### src/rtl/nios_system_switch_poller_pkg.sv
// Shared definitions for the switch poller: poll FSM encoding and the
// register address of the switch PIO data port.
package nios_system_switch_poller_pkg;

  typedef enum logic [1:0] {
    IDLE = 2'd0,
    READ = 2'd1,
    WAIT = 2'd2
  } poll_state_t;

  localparam logic [1:0] PIO_DATA_ADDR = 2'd0;

endpackage

### src/rtl/nios_system_poll_timer.sv
// Poll interval down-counter: ticks once every POLL_DIV enabled cycles and
// is held at its reload value whenever enable is low.
module nios_system_poll_timer #(
  parameter int POLL_DIV = 50000
) (
  input  logic clk,
  input  logic reset_n,
  input  logic enable,
  output logic tick
);

  localparam int CNT_W = (POLL_DIV > 1) ? $clog2(POLL_DIV) : 1;
  localparam logic [CNT_W-1:0] RELOAD = CNT_W'(POLL_DIV - 1);

  logic [CNT_W-1:0] count;

  always_ff @(posedge clk or negedge reset_n) begin
    if (!reset_n) begin
      count <= RELOAD;
    end else if (!enable || (count == '0)) begin
      count <= RELOAD;
    end else begin
      count <= count - CNT_W'(1);
    end
  end

  assign tick = enable && (count == '0);

endmodule

### src/rtl/nios_system_switch_poller.sv
// Avalon-MM read master that polls the switch PIO, debounces the samples and
// publishes a stable switch vector with change pulse, change mask and sticky irq.
module nios_system_switch_poller
  import nios_system_switch_poller_pkg::*;
#(
  parameter int DATA_W       = 8,
  parameter int POLL_DIV     = 50000,
  parameter int STABLE_CNT   = 4,
  parameter int READ_LATENCY = 1
) (
  input  logic              clk,
  input  logic              reset_n,
  input  logic              enable,
  output logic [1:0]        m_address,
  output logic              m_read,
  input  logic [31:0]       m_readdata,
  output logic [DATA_W-1:0] switches_out,
  output logic [DATA_W-1:0] changed_bits,
  output logic              change_pulse,
  output logic              irq,
  input  logic              irq_ack
);

  localparam int SC_W  = $clog2(STABLE_CNT + 1);
  localparam int LAT_W = $clog2(READ_LATENCY + 1);

  poll_state_t       state, state_next;
  logic              poll_tick;
  logic              sample_strobe;
  logic [LAT_W-1:0]  lat_cnt;
  logic [DATA_W-1:0] sample;
  logic [DATA_W-1:0] candidate, cand_next;
  logic [SC_W-1:0]   stable_cnt, cnt_next;
  logic              accept;

  nios_system_poll_timer #(
    .POLL_DIV(POLL_DIV)
  ) u_poll_timer (
    .clk    (clk),
    .reset_n(reset_n),
    .enable (enable),
    .tick   (poll_tick)
  );

  generate
    if (DATA_W < 32) begin : g_upper_bits
      logic unused_upper;
      assign unused_upper = ^m_readdata[31:DATA_W];
    end
  endgenerate

  assign m_address     = PIO_DATA_ADDR;
  assign sample        = m_readdata[DATA_W-1:0];
  assign sample_strobe = (state == WAIT) && (lat_cnt == LAT_W'(READ_LATENCY));

  always_ff @(posedge clk or negedge reset_n) begin
    if (!reset_n) begin
      state <= IDLE;
    end else begin
      state <= state_next;
    end
  end

  // A poll tick arriving outside IDLE is dropped; POLL_DIV >= READ_LATENCY+2 keeps that from happening.
  always_comb begin
    state_next = state;
    m_read     = 1'b0;
    case (state)
      IDLE: if (poll_tick) state_next = READ;
      READ: begin
        m_read     = 1'b1;
        state_next = WAIT;
      end
      WAIT: if (sample_strobe) state_next = IDLE;
      default: state_next = IDLE;
    endcase
  end

  always_ff @(posedge clk or negedge reset_n) begin
    if (!reset_n) begin
      lat_cnt <= '0;
    end else if (state == READ) begin
      lat_cnt <= LAT_W'(1);
    end else if ((state == WAIT) && !sample_strobe) begin
      lat_cnt <= lat_cnt + LAT_W'(1);
    end
  end

  // Acceptance looks at the post-update count so STABLE_CNT=1 accepts on the loading sample.
  always_comb begin
    cand_next = candidate;
    cnt_next  = stable_cnt;
    accept    = 1'b0;
    if (sample_strobe) begin
      if (sample != candidate) begin
        cand_next = sample;
        cnt_next  = SC_W'(1);
      end else if (stable_cnt != SC_W'(STABLE_CNT)) begin
        cnt_next = stable_cnt + SC_W'(1);
      end
      accept = (cnt_next == SC_W'(STABLE_CNT)) && (cand_next != switches_out);
    end
  end

  always_ff @(posedge clk or negedge reset_n) begin
    if (!reset_n) begin
      candidate    <= '0;
      stable_cnt   <= '0;
      switches_out <= '0;
      changed_bits <= '0;
      change_pulse <= 1'b0;
      irq          <= 1'b0;
    end else begin
      candidate    <= cand_next;
      stable_cnt   <= cnt_next;
      change_pulse <= accept;
      if (accept) begin
        switches_out <= cand_next;
        changed_bits <= cand_next ^ switches_out;
      end
      if (accept) begin
        irq <= 1'b1;
      end else if (irq_ack) begin
        irq <= 1'b0;
      end
    end
  end

endmodule

### config.mk
export PLATFORM = ihp-sg13g2
export DESIGN_NAME = nios_system_switch_poller
export DESIGN_NICKNAME = d
export VERILOG_FILES = /design/src/rtl/nios_system_switch_poller_pkg.sv /design/src/rtl/nios_system_poll_timer.sv /design/src/rtl/nios_system_switch_poller.sv
export SDC_FILE = /design/constraint.sdc
export NUM_CORES = 1
export LEC_CHECK = 0
export CORE_MARGIN = 25
export CORE_UTILIZATION = 40
export CTS_CLUSTER_DIAMETER = 150
export CTS_CLUSTER_SIZE = 6
export DETAILED_ROUTE_END_ITERATION = 10
export DONT_BUFFER_PORTS = 1
export PLACE_DENSITY_LB_ADDON = 0.08
export RECOVER_POWER = 100
export REMOVE_ABC_BUFFERS = 1
export SYNTH_ARGS = -nofsm -noshare
export SYNTH_HDL_FRONTEND = slang
export SYNTH_SLANG_ARGS = --single-unit
export TNS_END_PERCENT = 10
### constraint.sdc
create_clock -name clk -period 3.35 [get_ports clk]
set_input_delay 0.335 -clock clk [delete_from_list [all_inputs] [get_ports clk]]
set_output_delay 0.335 -clock clk [all_outputs]
set_load 0.03 [all_outputs]
---- Word-level counts from Yosys, hierarchy flattened ----
Index checks and enable logic that the tools add are counted.
operators by class
  add/sub/neg operators ................... 3
  bitwise gates (word level) .............. 1
  equal/unequal tests ..................... 8
  reductions and logical operators ........ 12
  multiplexer cells ....................... 16
operators by type and width
  kind                   number
  $mux 8                 3
  $logic_not 16->1       1
  $mux 16                1
  $ne 8x8->1             2
  $sub 16x1->16 const B  1
  $mux 3                 3
  $xor 8x8->8            1
  $mux 1                 6
  $pmux 2 s3             1
  $logic_and 1x1->1      4
  $mux 2                 2
  $ne 2x2->1 const B     2
  $reduce_bool 2->1      2
  $add 3x1->3 const B    1
  $eq 3x3->1 const B     1
  $ne 3x3->1 const B     1
  $eq 2x1->1 const B     1
  $eq 2x2->1 const B     1
  $logic_not 1->1        2
  $logic_not 2->1        1
  $reduce_and 2->1       1
  $add 1x1->1 const B    1
  $logic_or 1x1->1       1
word-level totals
  bits of input ports ..................... 36
  register bits ........................... 48
  word-level logic and storage cells ...... 49
  output and inout bits ................... 21

---- Depth between registers and ports, before layout ----
Gate-level depths: netlist of the first run.
  word-level depth ........................ 8
  gate-level depth with buffers ........... 7
  gate-level depth less buffers ........... 5

---- By module ----
Synthesis of the first run repeated with hierarchy kept, for this count alone.
second synthesis, totals
  cell total of the unflattened synthesis .. 207
  area, all modules ....................... 4320.1 µm²
by module, submodules not included
  module                     cells an instance  times used  area each (µm²)  seq. area each (µm²)
  nios_system_switch_poller  121                1           2797.8           1567.6
  nios_system_poll_timer     86                 1           1522.3           783.8

---- Least setup slack after synthesis of the first run ----
No wires, ideal clock.
  path type ............................... input -> register
  start point ............................. input port m_readdata[2]
  end point ............................... register switches_out[1]
  cell stages on the path ................. 7
  setup slack ............................. 1982 ps
  setup time .............................. 123 ps
  data arrival time ....................... 1246 ps
  path buffers ............................ 2
  data required time ...................... 3227 ps
  path through ............................ xor2_1 > nor4_1 > nand2_2 > nor4_2 > buf_8 > buf_8 > mux2_1
between the ends
  longest elaborated chain between the ends .. 6
  elaborated cells on any way between the ends .. 10
  classes of those cells .................. 3 x eq/ne; 6 x mux; 1 x reduce/logical
ends and longest elaborated chain
  element                                   RTL line                          RTL
  from (decl)                               nios_system_switch_poller.sv:16   input logic [31:0] m_readdata,
  $ne 8x8->1                                nios_system_switch_poller.sv:95   if (sample != candidate) begin
  $mux 8 or $mux 3 (tied branches)          nios_system_switch_poller.sv:95
  $mux 8 or $mux 3 (tied branches)          nios_system_switch_poller.sv:94   if (sample_strobe) begin
  $ne 8x8->1 or $eq 3x3->1 (tied branches)  nios_system_switch_poller.sv:101  accept = (cnt_next == SC_W'(STABLE_CNT)) && (cand_next != switches_out);
  $logic_and 1x1->1 (*)                     nios_system_switch_poller.sv:101
  $mux 1 (*)                                nios_system_switch_poller.sv:94
  net accept                                nios_system_switch_poller.sv:34   logic accept;
  to (signal assigned)                      nios_system_switch_poller.sv:118  switches_out <= cand_next;
  to (decl)                                 nios_system_switch_poller.sv:17   output logic [DATA_W-1:0] switches_out,
The timed path passes the listed nets; every way through them passes the cells marked *. The select of a mux whose other input is x is not followed.
A chain may end at the register's enable or synchronous reset.

---- Worst setup path in the final report of the first run ----
  start point ............................. register candidate[2]
  end point ............................... register switches_out[4]
between the ends
  longest elaborated chain between the ends .. 6
  elaborated cells on any way between the ends .. 10
  classes of those cells .................. 3 x eq/ne; 6 x mux; 1 x reduce/logical
ends and longest elaborated chain
  element                                   RTL line                          RTL
  from (decl)                               nios_system_switch_poller.sv:32   logic [DATA_W-1:0] candidate, cand_next;
  from (signal assigned)                    nios_system_switch_poller.sv:114  candidate <= cand_next;
  $ne 8x8->1                                nios_system_switch_poller.sv:95
  $mux 8 or $mux 3 (tied branches)          nios_system_switch_poller.sv:95
  $mux 8 or $mux 3 (tied branches)          nios_system_switch_poller.sv:94
  $ne 8x8->1 or $eq 3x3->1 (tied branches)  nios_system_switch_poller.sv:101
  $logic_and 1x1->1                         nios_system_switch_poller.sv:101
  $mux 1                                    nios_system_switch_poller.sv:94
Several ways; a longest one is shown, not always the timed one. The select of a mux whose other input is x is not followed.

==> results.md, run 1 <==
| Group | Quantity | This run |
|:---|:---|:---|
| layout | Inserted Diodes | 0 |
| placed design | # port buffers | 0 |
| grt | First-pass GRT wire length | 9.98 mm |
| hold path | Type of the worst min-delay path | in2reg |
| die | Effective utilization at floorplan | 41.7% |
| timing | Setup total negative slack | 0 ps |
| layout | Sequential standard cell area | 2350 sq um |
| timing | Final max-slew violation count | 0 |
| layout | Number of cells in the finished layout apart from fillers | 203 |
| clocking | Total CTS buffers | 9 |
| detailed routing | Count of nets left with antenna violations after detail routing | 0 |
| critical path | WP data required | 3460 ps |
| clocking | # resized after CTS | 0 |
| die | Chip height | 152 um |
| layout | Number of inserted filler cells in the final layout | 594 |
| placed design | Area after DPL | 4110 sq um |
| synth | Post-Synthesis Cells | 195 |
| layout | Area Growth Syn to Fin | 1.23% |
| die | Number of placement rows | 26 |
| placed design | DP HPWL | 4.55 mm |
| clocking | Root cell of the clock tree | buf_4 |
| layout | Net count, final | 241 |
| synth | Average footprint of a synthesized cell | 21.3 sq um |
| grt | Overflow after GRT | 0 |
| timing | Part of the cycle the worst path needs | 61.7% |
| synth | Yosys Warn Count | 1 |
| detailed routing | Length of the first detailed-routing pass in iterations | 4 |
| clocking | Clock-pin slew on the worst setup and hold paths | 50 ps |
| timing | Final setup vio count | 0 |
| clocking | Deepest level of the CTS H-tree | 3 |
| run | Max-cap violations | 0 |
| detailed routing | WL final | 6.28 mm |
| timing | Max-fanout violation count | 0 |
| placed design | Global placer's final weighted congestion | 0.465 |
| layout | Commonest non-fill, non-tap cells in the layout | dfrbpq_1, mux2_1, xor2_1 |
| die | Die width | 152 um |
| timing | Slew at the pin with the worst max-slew slack | 784 ps |
| timing | Unrepaired setup endpoints after global routing | false |
| layout | Area of all placed cells without fillers | 4200 sq um |
| timing | Final Hold Viols | 0 |
| timing | Final clock skew | 8.04 ps |
| pwr | IR drop worst, VDD | 2250 uV |
| layout | Most common cell after layout, fill and taps aside | dfrbpq_1 |
| pwr | Leakage dissipation | 377 nW |
| die | Num ports | 57 |
| critical path | Critical path class | reg2reg |
| critical path | Slowest cell on crit path | nor4_1 |
| detailed routing | DRT iter0 DRCs | 58 |
| timing | Hold slack | 187 ps |
| die | Area of the core | 9950 sq um |
| grt | Via count of the first global-routing pass | 1488 |
| synth | Number of register bits inferred by synthesis | 48 |
| grt | Pin count of the biggest net entering global routing | 49 |
| critical path | Arrival time at the worst endpoint | 2170 ps |
| detailed routing | DR vias | 1327 |
| clocking | Clock tree from TritonCTS | built |
| clocking | TritonCTS Sinks | 48 |
| detailed routing | Drt via density | 6.54 |
| die | TAP cells | 0 |
| run status | Outcome | finished, final reports clean |
| layout | Footprint of the multi-input gates | 1620 sq um |
| critical path | CP top delay family | simple AND/OR/NAND/NOR gates |
| critical path | Critical Path Max Stage Delay | 680 ps |
| detailed routing | Average detailed-routed wire length per instance | 30.9 um |
| clocking | Clock latency of the later-clocked register in the worst-skew pair | 230 ps |
| layout | Share of final-layout standard cells stronger than drive strength 1 | 4.93% |
| timing | Achievable frequency | 484 MHz |
| synth | Post-synthesis cell type count | 25 |
| placed design | Placement Setup Slack | 1450 ps |
| die | Full die area | 23000 sq um |
| synth | Post-synthesis sequential area ratio | 56.7% |
| placed design | Placed cell count | 194 |
| critical path | Buffers plus inverters on the worst setup path | 1 |
| timing | Clock period minus worst slack | 2070 ps |
| critical path | Crit end category | flop |
| detailed routing | Number of remaining DRC errors | 0 |
| clocking | Hold buffer count at CTS | 0 |
| grt | Antenna violations before repair | 0 |
| pwr | Power per standard cell area | 242 nW/um^2 |
| critical path | Startpoint types | flop |
| critical path | Largest fanout on the critical path | 8 |
| critical path | Worst path cell trace | xor2_1 > nor4_1 > nand2_1 > nor4_1 > buf_1 > mux2_1 |
| grt | Global-route total usage across every layer | 3.91% |
| critical path | Cell seen most often among critical-path stages | nor4_1 |
| synth | Post-synthesis cell area | 4150 sq um |
| timing | Rel. slew slack | 68.7% |
| timing | Crit path setup slack, layout | 1280 ps |
| synth | Commonest register cell after synthesis | dfrbpq_1 |
| clocking | Maximum buffer depth of the clock tree | 2 |
| clocking | Setup Buffers After CTS | 0 |
[sequential cells by signal, summed over array words and instances, names as in the netlist]
register            count
u_poll_timer.count     16
candidate               8
changed_bits            8
switches_out            8
stable_cnt              3
state                   2
change_pulse            1
irq                     1
lat_cnt                 1
[area by class of cell]
cell class                      count  area share, %
Clock buffer                        9           3.11
Timing Repair Buffer                5          0.865
Tie cell                            2          0.346
Multi-Input combinational cell    131           38.6
Inverter                            8           1.04
Sequential cell                    48           56.0
[logic make-up (layout without fill, tap and decap cells)]
| group | after synthesis | in the layout | share of synthesized area, % |
|---|---|---|---|
| AND/OR/NAND/NOR | 57 | 57 | 13.6 |
| flip-flops | 48 | 48 | 56.7 |
| XOR/XNOR | 34 | 34 | 11.9 |
| multiplexers | 26 | 26 | 11.4 |
| buffers and inverters | 15 | 22 | 3.06 |
| AO/OA/AOI/OAI | 14 | 14 | 3.15 |
| other | 1 | 2 | 0.175 |
[synth_stat cells, drive strengths merged (6+ instances only)]
library cell | number | area (sq um)
a21oi | 8 | 72.6
and2 | 7 | 63.5
buf | 7 | 83.5
dfrbpq | 48 | 2350
inv | 8 | 43.5
mux2 | 26 | 472
nor2 | 14 | 102
nor4 | 6 | 98.0
xnor2 | 14 | 203
xor2 | 20 | 290
[layer usage]
| layer | share of wire (%) | vias up | wire [um] | track usage (%) |
|---|---|---|---|---|
| Metal4 | 1.1 | 0 | 68 | 0 |
| Metal5 | 0 | - | 0 | 0 |
| Metal1 | - | 707 | - | - |
| Metal3 | 42 | 12 | 2630 | 6.01 |
| Metal2 | 57 | 608 | 3580 | 10.1 |
[power by group]
group           total, W  switching (W)  internal [W]
Clock           0.000217       0.000118     0.0000987
Sequential      0.000779     0.00000445      0.000774
Combinational  0.0000211     0.00000988     0.0000112
[per-stage QoR]
| step | total power [W] | utilization [%] |
|---|---|---|
| 2_1_floorplan | 0.000806 | - |
| 3_3_place_gp | 0.000809 | 41.3 |
| 3_5_place_dp | 0.000810 | 41.3 |
| 4_1_cts | 0.00103 | 42.6 |
| 5_1_grt | 0.00105 | 42.2 |
| 6_report | 0.00102 | 42.2 |
[worst reg2reg max path, stage by stage, from the launching register on]
cell,delay (ps)
dfrbpq_1,190
xor2_1,110
nor4_1,220
nand2_1,200
nor4_1,680
buf_1,340
mux2_1,210
[final timing paths]
| check | cells past startpoint | to | slack (ps) | from |
|---|---|---|---|---|
| worst max-delay path | 6 | switches_out[4]$_DFFE_PN0P_ | 1280 | candidate[2]$_DFF_PN0_ |
| worst min-delay path | 1 | u_poll_timer.count[8]$_DFF_PN1_ | 190 | enable |
| worst max register to register | 6 | switches_out[4]$_DFFE_PN0P_ | 1280 | candidate[2]$_DFF_PN0_ |
| worst min register to register | 1 | state[1]$_DFFE_PN0P_ | 310 | lat_cnt$_DFFE_PN0P_ |
| max in group asynchronous | 0 | u_poll_timer.count[0]$_DFF_PN1_ | 3110 | reset_n |
| min in group asynchronous | 0 | u_poll_timer.count[14]$_DFF_PN1_ | 210 | reset_n |
(Power assumes the default switching activity.)
==> run 2, diff against run 1 <==
==> constraint.sdc (replaced) <==
create_clock -name clk -period 2 [get_ports clk]
set_input_delay 0.2 -clock clk [delete_from_list [all_inputs] [get_ports clk]]
set_output_delay 0.2 -clock clk [all_outputs]
set_load 0.03 [all_outputs]
==> run 2 against run 1 <==
  * Fmax is 27% higher
  * Hold slack worse by 140 ps
  * Sequential power is 67% higher
  * Register-to-register slack worse by 910 ps
  * Global-route usage is 0.19 points higher
  * First-iteration DRC count is 36% lower
  * Utilization is 0.15 points higher
  * Final cell count stayed put
  * Clock power is 71% higher
  * Combinational power is 70% higher
  * Critical path type unchanged
  * Largest cell class unchanged
==> results.md, run 2 (synthesized netlist as in run 1, its figures left out) <==
| Group | Quantity | This run | vs previous |
|:---|:---|:---|:---|
| detailed routing | DRT iter0 DRCs | 37 | -36% |
| critical path | Worst setup path endpoint | u_poll_timer.count[2]$_DFF_PN1_ |  |
| critical path | Cell depth of the worst flop-to-flop path | 6 | unchanged |
| clocking | TritonCTS Sinks | 48 | unchanged |
| timing | Achievable frequency | 616 MHz | +27% |
| critical path | Crit end category | flop |  |
| layout | Number of cells in the finished layout apart from fillers | 203 | unchanged |
| pwr | Leakage dissipation | 376 nW | -0.26% |
| layout | Share of final-layout standard cells stronger than drive strength 1 | 5.91% | +0.99 points |
| clocking | Root cell of the clock tree | buf_4 |  |
| die | TAP cells | 0 | unchanged |
| clocking | Hold buffer count at CTS | 0 | unchanged |
| grt | Antenna violations before repair | 0 | unchanged |
| clocking | Setup Buffers After CTS | 0 | unchanged |
| critical path | Startpoint of the worst-slack reg-to-reg timing path | u_poll_timer.count[0]$_DFF_PN1_ |  |
| clocking | Clock latency of the later-clocked register in the worst-skew pair | 230 ps | about the same |
| timing | Max-fanout violation count | 0 | unchanged |
| clocking | Clock-pin slew on the worst setup and hold paths | 50 ps | about the same |
| layout | Net count, final | 241 | unchanged |
| detailed routing | Count of nets left with antenna violations after detail routing | 0 | unchanged |
| layout | Area of all placed cells without fillers | 4210 sq um | +0.35% |
| timing | Slew at the pin with the worst max-slew slack | 495 ps | -289 ps |
| die | Die width | 152 um | unchanged |
| critical path | Startpoint types | flop |  |
| critical path | Largest fanout on the critical path | 7 | -1 |
| layout | Number of inserted filler cells in the final layout | 590 | -0.67% |
| layout | Most common cell after layout, fill and taps aside | dfrbpq_1 |  |
| critical path | Crit. Startpoint | u_poll_timer.count[0]$_DFF_PN1_ |  |
| timing | Final max-slew violation count | 0 | unchanged |
| grt | Global-route total usage across every layer | 4.09% | +0.19 points |
| layout | Area Growth Syn to Fin | 1.58% |  |
| placed design | Global placer's final weighted congestion | 0.465 | about the same |
| clocking | Maximum buffer depth of the clock tree | 2 | unchanged |
| layout | Largest register by flop count | u_poll_timer.count |  |
| critical path | Arrival time at the worst endpoint | 1730 ps | -440 ps |
| layout | Commonest non-fill, non-tap cells in the layout | dfrbpq_1, mux2_1, xor2_1 |  |
| clocking | Total CTS buffers | 9 | unchanged |
| timing | Rel. slew slack | 80.2% | +12 points |
| pwr | IR drop worst, VDD | 2620 uV | +16% |
| clocking | Deepest level of the CTS H-tree | 3 | unchanged |
| run | Max-cap violations | 0 | unchanged |
| detailed routing | Drt via density | 6.75 | +3.2% |
| timing | Clock period minus worst slack | 1620 ps | -443 ps |
| layout | Inserted Diodes | 0 | unchanged |
| grt | Overflow after GRT | 0 | unchanged |
| detailed routing | DR vias | 1370 | +3.2% |
| timing | Final clock skew | 5.70 ps | -2.35 ps |
| detailed routing | Average detailed-routed wire length per instance | 31.9 um | +3.1% |
| critical path | WP data required | 2110 ps | -1350 ps |
| detailed routing | Number of remaining DRC errors | 0 | unchanged |
| clocking | Clock tree from TritonCTS | built |  |
| die | Number of placement rows | 26 | unchanged |
| die | Chip height | 152 um | unchanged |
| critical path | Critical path class | reg2reg |  |
| layout | Max FFs per register | 16 | unchanged |
| detailed routing | Length of the first detailed-routing pass in iterations | 4 | unchanged |
| timing | Setup total negative slack | 0 ps | unchanged |
| timing | Final setup vio count | 0 | unchanged |
| run status | Outcome | finished, final reports clean |  |
| die | Effective utilization at floorplan | 41.7% | unchanged |
| grt | First-pass GRT wire length | 10.6 mm | +5.8% |
| timing | Unrepaired setup endpoints after global routing | false |  |
| critical path | Endpoint of the most critical register-to-register path | u_poll_timer.count[2]$_DFF_PN1_ |  |
| clocking | # resized after CTS | 0 | unchanged |
| placed design | # port buffers | 0 | unchanged |
| placed design | Placed cell count | 194 | unchanged |
| timing | Hold slack | 50.6 ps | -136 ps |
| detailed routing | WL final | 6.48 mm | +3.1% |
| die | Num ports | 57 | unchanged |
| grt | Pin count of the biggest net entering global routing | 49 | unchanged |
| die | Full die area | 23000 sq um | unchanged |
| critical path | Worst setup slack for register-to-register paths | 380 ps | -910 ps |
| die | Area of the core | 9950 sq um | unchanged |
| grt | Via count of the first global-routing pass | 1545 | +3.8% |
| hold path | Instance count along the most critical hold path | 1 | unchanged |
| hold path | Type of the worst min-delay path | in2reg |  |
| timing | Final Hold Viols | 0 | unchanged |
| placed design | Area after DPL | 4120 sq um | +0.22% |
| timing | Part of the cycle the worst path needs | 81.1% | +19 points |
| placed design | DP HPWL | 4.75 mm | +4.4% |
| pwr | Power per standard cell area | 406 nW/um^2 | +68% |
[run 2: cell count changes in the layout (fill, tap and decap cells not counted)]
| cell | before | now |
|---|---|---|
| nand2_1 | 5 | 4 |
| nand2_2 | 0 | 1 |
| nor4_1 | 6 | 5 |
| nor4_2 | 0 | 1 |
[run 2: per-layer routing]
metal   track usage, %  wire, um
Metal2            11.0      3750
Metal5               0         0
Metal3            5.95      2700
Metal4               0        25
[run 2: worst min path at each step]
| stage | startpoint | end | slack [ps] |
|---|---|---|---|
| finish | enable | u_poll_timer.count[12]$_DFF_PN0_ | 50 |
| global placement | lat_cnt$_DFFE_PN0P_ | state[1]$_DFFE_PN0P_ | 280 |
| global route | enable | u_poll_timer.count[9]$_DFF_PN1_ | 30 |
| floorplan | lat_cnt$_DFFE_PN0P_ | state[1]$_DFFE_PN0P_ | 270 |
| CTS | enable | u_poll_timer.count[15]$_DFF_PN1_ | 40 |
| detailed placement | enable | u_poll_timer.count[15]$_DFF_PN1_ | 290 |
[run 2: where the power goes]
group          switching (W)   total, W  internal, W
registers         0.00000753    0.00130      0.00130
logic              0.0000171  0.0000359    0.0000188
clock network       0.000205   0.000371     0.000166
[run 2: area by class of cell]
cell class              count  area [sq um]  share of cell area [%]
flip-flops and latches     48          2350                    55.8
multi-input cells         131          1630                    38.8
clock buffers               9           131                    3.10
inverters                   8          43.5                    1.03
repair buffers              5          36.3                   0.862
tie cells                   2          14.5                   0.345
[run 2: metrics by stage]
stage,power (W),util (%),setup slack [ps]
CTS,0.00173,42.7,496
floorplan,0.00135,-,248
detailed placement,0.00136,41.3,509
finish,0.00171,42.3,377
global placement,0.00136,41.3,522
global route,0.00177,42.3,193
[run 2: critical path, stage by stage (launching register included)]
cell,delay (ps)
dfrbpq_1,240
nand4_1,290
nor4_1,490
nand3_1,180
nand2_2,80
buf_1,160
nor2_1,80
==> run 3, diff against run 2 <==
==> constraint.sdc (replaced) <==
create_clock -name clk -period 1.52 [get_ports clk]
set_input_delay 0.152 -clock clk [delete_from_list [all_inputs] [get_ports clk]]
set_output_delay 0.152 -clock clk [all_outputs]
set_load 0.03 [all_outputs]
==> run 3 against run 2 <==
  * Global-route usage about the same
  * Final cell count is 6.9% higher
  * Utilization rose by 1.5 points
  * Sequential power up 32%
  * Hold slack worse by 27 ps
  * Critical path depth stayed put
  * Non-clock buffer count is 14 higher
  * Critical path type unchanged
  * Largest cell class unchanged
  * Highest routed layer unchanged
==> results.md, run 3 (synthesized netlist as in run 1, its figures left out) <==
| Group | Quantity | This run | vs previous |
|:---|:---|:---|:---|
| timing | Unrepaired setup endpoints after global routing | false |  |
| layout | Area of all placed cells without fillers | 4360 sq um | +3.4% |
| layout | Share of final-layout standard cells stronger than drive strength 1 | 7.37% | +1.5 points |
| die | Effective utilization at floorplan | 41.7% | unchanged |
| grt | Overflow after GRT | 0 | unchanged |
| pwr | Switching power total | 0.000298 W | +30% |
| pwr | Leakage dissipation | 368 nW | -2.1% |
| hold path | Type of the worst min-delay path | in2async |  |
| timing | Final clock skew | 4.14 ps | -1.56 ps |
| critical path | Worst path cell trace | xor2_1 > nor4_1 > nand2_2 > nor4_2 > buf_1 > mux2_1 |  |
| grt | First-pass GRT wire length | 10.5 mm | -0.27% |
| layout | Net count, final | 255 | +5.8% |
| critical path | Arrival time at the worst endpoint | 1530 ps | -200 ps |
| die | Chip height | 152 um | unchanged |
| die | Num ports | 57 | unchanged |
| clocking | Root cell of the clock tree | buf_4 |  |
| timing | Final setup vio count | 0 | unchanged |
| die | Number of placement rows | 26 | unchanged |
| critical path | Largest fanout on the critical path | 5 | -2 |
| layout | Inserted Diodes | 0 | unchanged |
| critical path | Critical path class | reg2reg |  |
| placed design | Area after DPL | 4190 sq um | +1.9% |
| layout | Number of cells in the finished layout apart from fillers | 217 | +6.9% |
| pwr | Internal power | 0.00195 W | +32% |
| layout | Commonest non-fill, non-tap cells in the layout | dfrbpq_1, mux2_1, xor2_1 |  |
| detailed routing | Count of nets left with antenna violations after detail routing | 0 | unchanged |
| timing | Final Hold Viols | 0 | unchanged |
| grt | Antenna violations before repair | 0 | unchanged |
| layout | Most common cell after layout, fill and taps aside | dfrbpq_1 |  |
| die | Area of the core | 9950 sq um | unchanged |
| die | Full die area | 23000 sq um | unchanged |
| timing | Clock period minus worst slack | 1420 ps | -207 ps |
| pwr | Overall power consumption | 0.00225 W | +32% |
| detailed routing | Average detailed-routed wire length per instance | 30.4 um | -4.6% |
| pwr | Net Sw Frac | 13.3% | -0.16 points |
| critical path | Critical Path Max Stage Delay | 230 ps | -260 ps |
| critical path | Startpoint types | flop |  |
| detailed routing | Drt via density | 6.59 | -2.4% |
| grt | Via count of the first global-routing pass | 1546 | +0.065% |
| die | Die width | 152 um | unchanged |
| pwr | Part of the total power dissipated in sequential elements | 76.3% | about the same |
| clocking | Total CTS buffers | 9 | unchanged |
| timing | Max-fanout violation count | 0 | unchanged |
| run | Max-cap violations | 0 | unchanged |
| clocking | Maximum buffer depth of the clock tree | 2 | unchanged |
| grt | Global-route total usage across every layer | 4.07% | -0.021 points |
| detailed routing | Number of remaining DRC errors | 0 | unchanged |
| detailed routing | Length of the first detailed-routing pass in iterations | 4 | unchanged |
| placed design | # port buffers | 0 | unchanged |
| detailed routing | WL final | 6.60 mm | +2.0% |
| die | TAP cells | 0 | unchanged |
| clocking | Setup Buffers After CTS | 0 | unchanged |
| timing | Slew at the pin with the worst max-slew slack | 244 ps | -252 ps |
| pwr | Portion of total power attributed to the clock network | 21.3% | -0.4 points |
| pwr | Part of the power in combinational logic | 2.4% | +0.3 points |
| layout | Max FFs per register | 16 | unchanged |
| placed design | Placed cell count | 206 | +6.2% |
| timing | Achievable frequency | 707 MHz | +15% |
| timing | Rel. slew slack | 90.3% | +10 points |
| critical path | Slowest cell on crit path | nor4_2 |  |
| critical path | Buffers plus inverters on the worst setup path | 1 | unchanged |
| clocking | Clock-pin slew on the worst setup and hold paths | 50 ps | about the same |
| timing | Part of the cycle the worst path needs | 93.1% | +12 points |
| run status | Outcome | finished, final reports clean |  |
| layout | Largest register by flop count | u_poll_timer.count |  |
| detailed routing | DRT iter0 DRCs | 63 | +70% |
| detailed routing | DR vias | 1430 | +4.4% |
| clocking | TritonCTS Sinks | 48 | unchanged |
| pwr | IR drop worst, VDD | 3140 uV | +20% |
| clocking | Deepest level of the CTS H-tree | 3 | unchanged |
| critical path | WP data required | 1630 ps | -480 ps |
| layout | Area Growth Syn to Fin | 5.08% |  |
| critical path | Crit end category | flop |  |
| pwr | Power per standard cell area | 517 nW/um^2 | +27% |
| critical path | CP top delay family | simple AND/OR/NAND/NOR gates |  |
| clocking | Clock latency of the later-clocked register in the worst-skew pair | 230 ps | about the same |
| timing | Hold slack | 23.3 ps | -27.3 ps |
| placed design | Global placer's final weighted congestion | 0.471 | +1.4% |
| grt | Pin count of the biggest net entering global routing | 49 | unchanged |
| timing | Final max-slew violation count | 0 | unchanged |
| clocking | Clock tree from TritonCTS | built |  |
| placed design | DP HPWL | 4.84 mm | +1.9% |
[run 3: final timing paths]
check | depth (start not counted) | from | endpoint | slack, ps
max | 6 | candidate[1]$_DFF_PN0_ | switches_out[6]$_DFFE_PN0P_ | 100
min | 0 | reset_n | u_poll_timer.count[14]$_DFF_PN1_ | 20
max reg2reg | 6 | candidate[1]$_DFF_PN0_ | switches_out[6]$_DFFE_PN0P_ | 100
min reg2reg | 1 | lat_cnt$_DFFE_PN0P_ | state[1]$_DFFE_PN0P_ | 310
max in group asynchronous | 0 | reset_n | irq$_DFFE_PN0P_ | 1450
min in group clk | 2 | irq_ack | irq$_DFFE_PN0P_ | 60
[run 3: what timing repair did]
action,CTS,global route
hold endpoints to repair,7,0
hold buffers,2,0
gates resized for setup,0,3
endpoints found under the setup margin,0,16
[run 3: final cells by class]
class                           count  area (sq um)
Fill cell                         588          5600
Sequential cell                    48          2350
Multi-Input combinational cell    131          1660
Timing Repair Buffer               19           160
Clock buffer                        9           131
Inverter                            8          43.5
Tie cell                            2          14.5
[run 3: power groups by stage]
stage                     Combinational, W  Clock [W]  Sequential (W)
after global placement           0.0000473          0         0.00174
after global routing             0.0000604   0.000540         0.00171
final                            0.0000541   0.000480         0.00172
after CTS                        0.0000533   0.000502         0.00172
after detailed placement         0.0000481          0         0.00174
after floorplan                  0.0000392          0         0.00174
[run 3: layer usage]
layer   wire [um]  up-vias  track usage [%]
Metal2       3880      681             10.9
Metal4         20        0                0
Metal1          -      739                -
Metal3       2700       10             5.97
Metal5          0        -                0
[run 3: worst reg2reg max path: stages (launching register included)]
cell	delay (ps)
dfrbpq_1	190
xor2_1	110
nor4_1	210
nand2_2	150
nor4_2	230
buf_1	210
mux2_1	200
[run 3: through the flow]
stage	utilization (%)	TNS, ps	setup WS (ps)
2_1_floorplan	-	-3990	-232
3_3_place_gp	42.1	0	113
3_5_place_dp	42.1	0	99.6
4_1_cts	43.8	0	79.7
5_1_grt	43.8	0	23.9
6_report	43.8	0	105
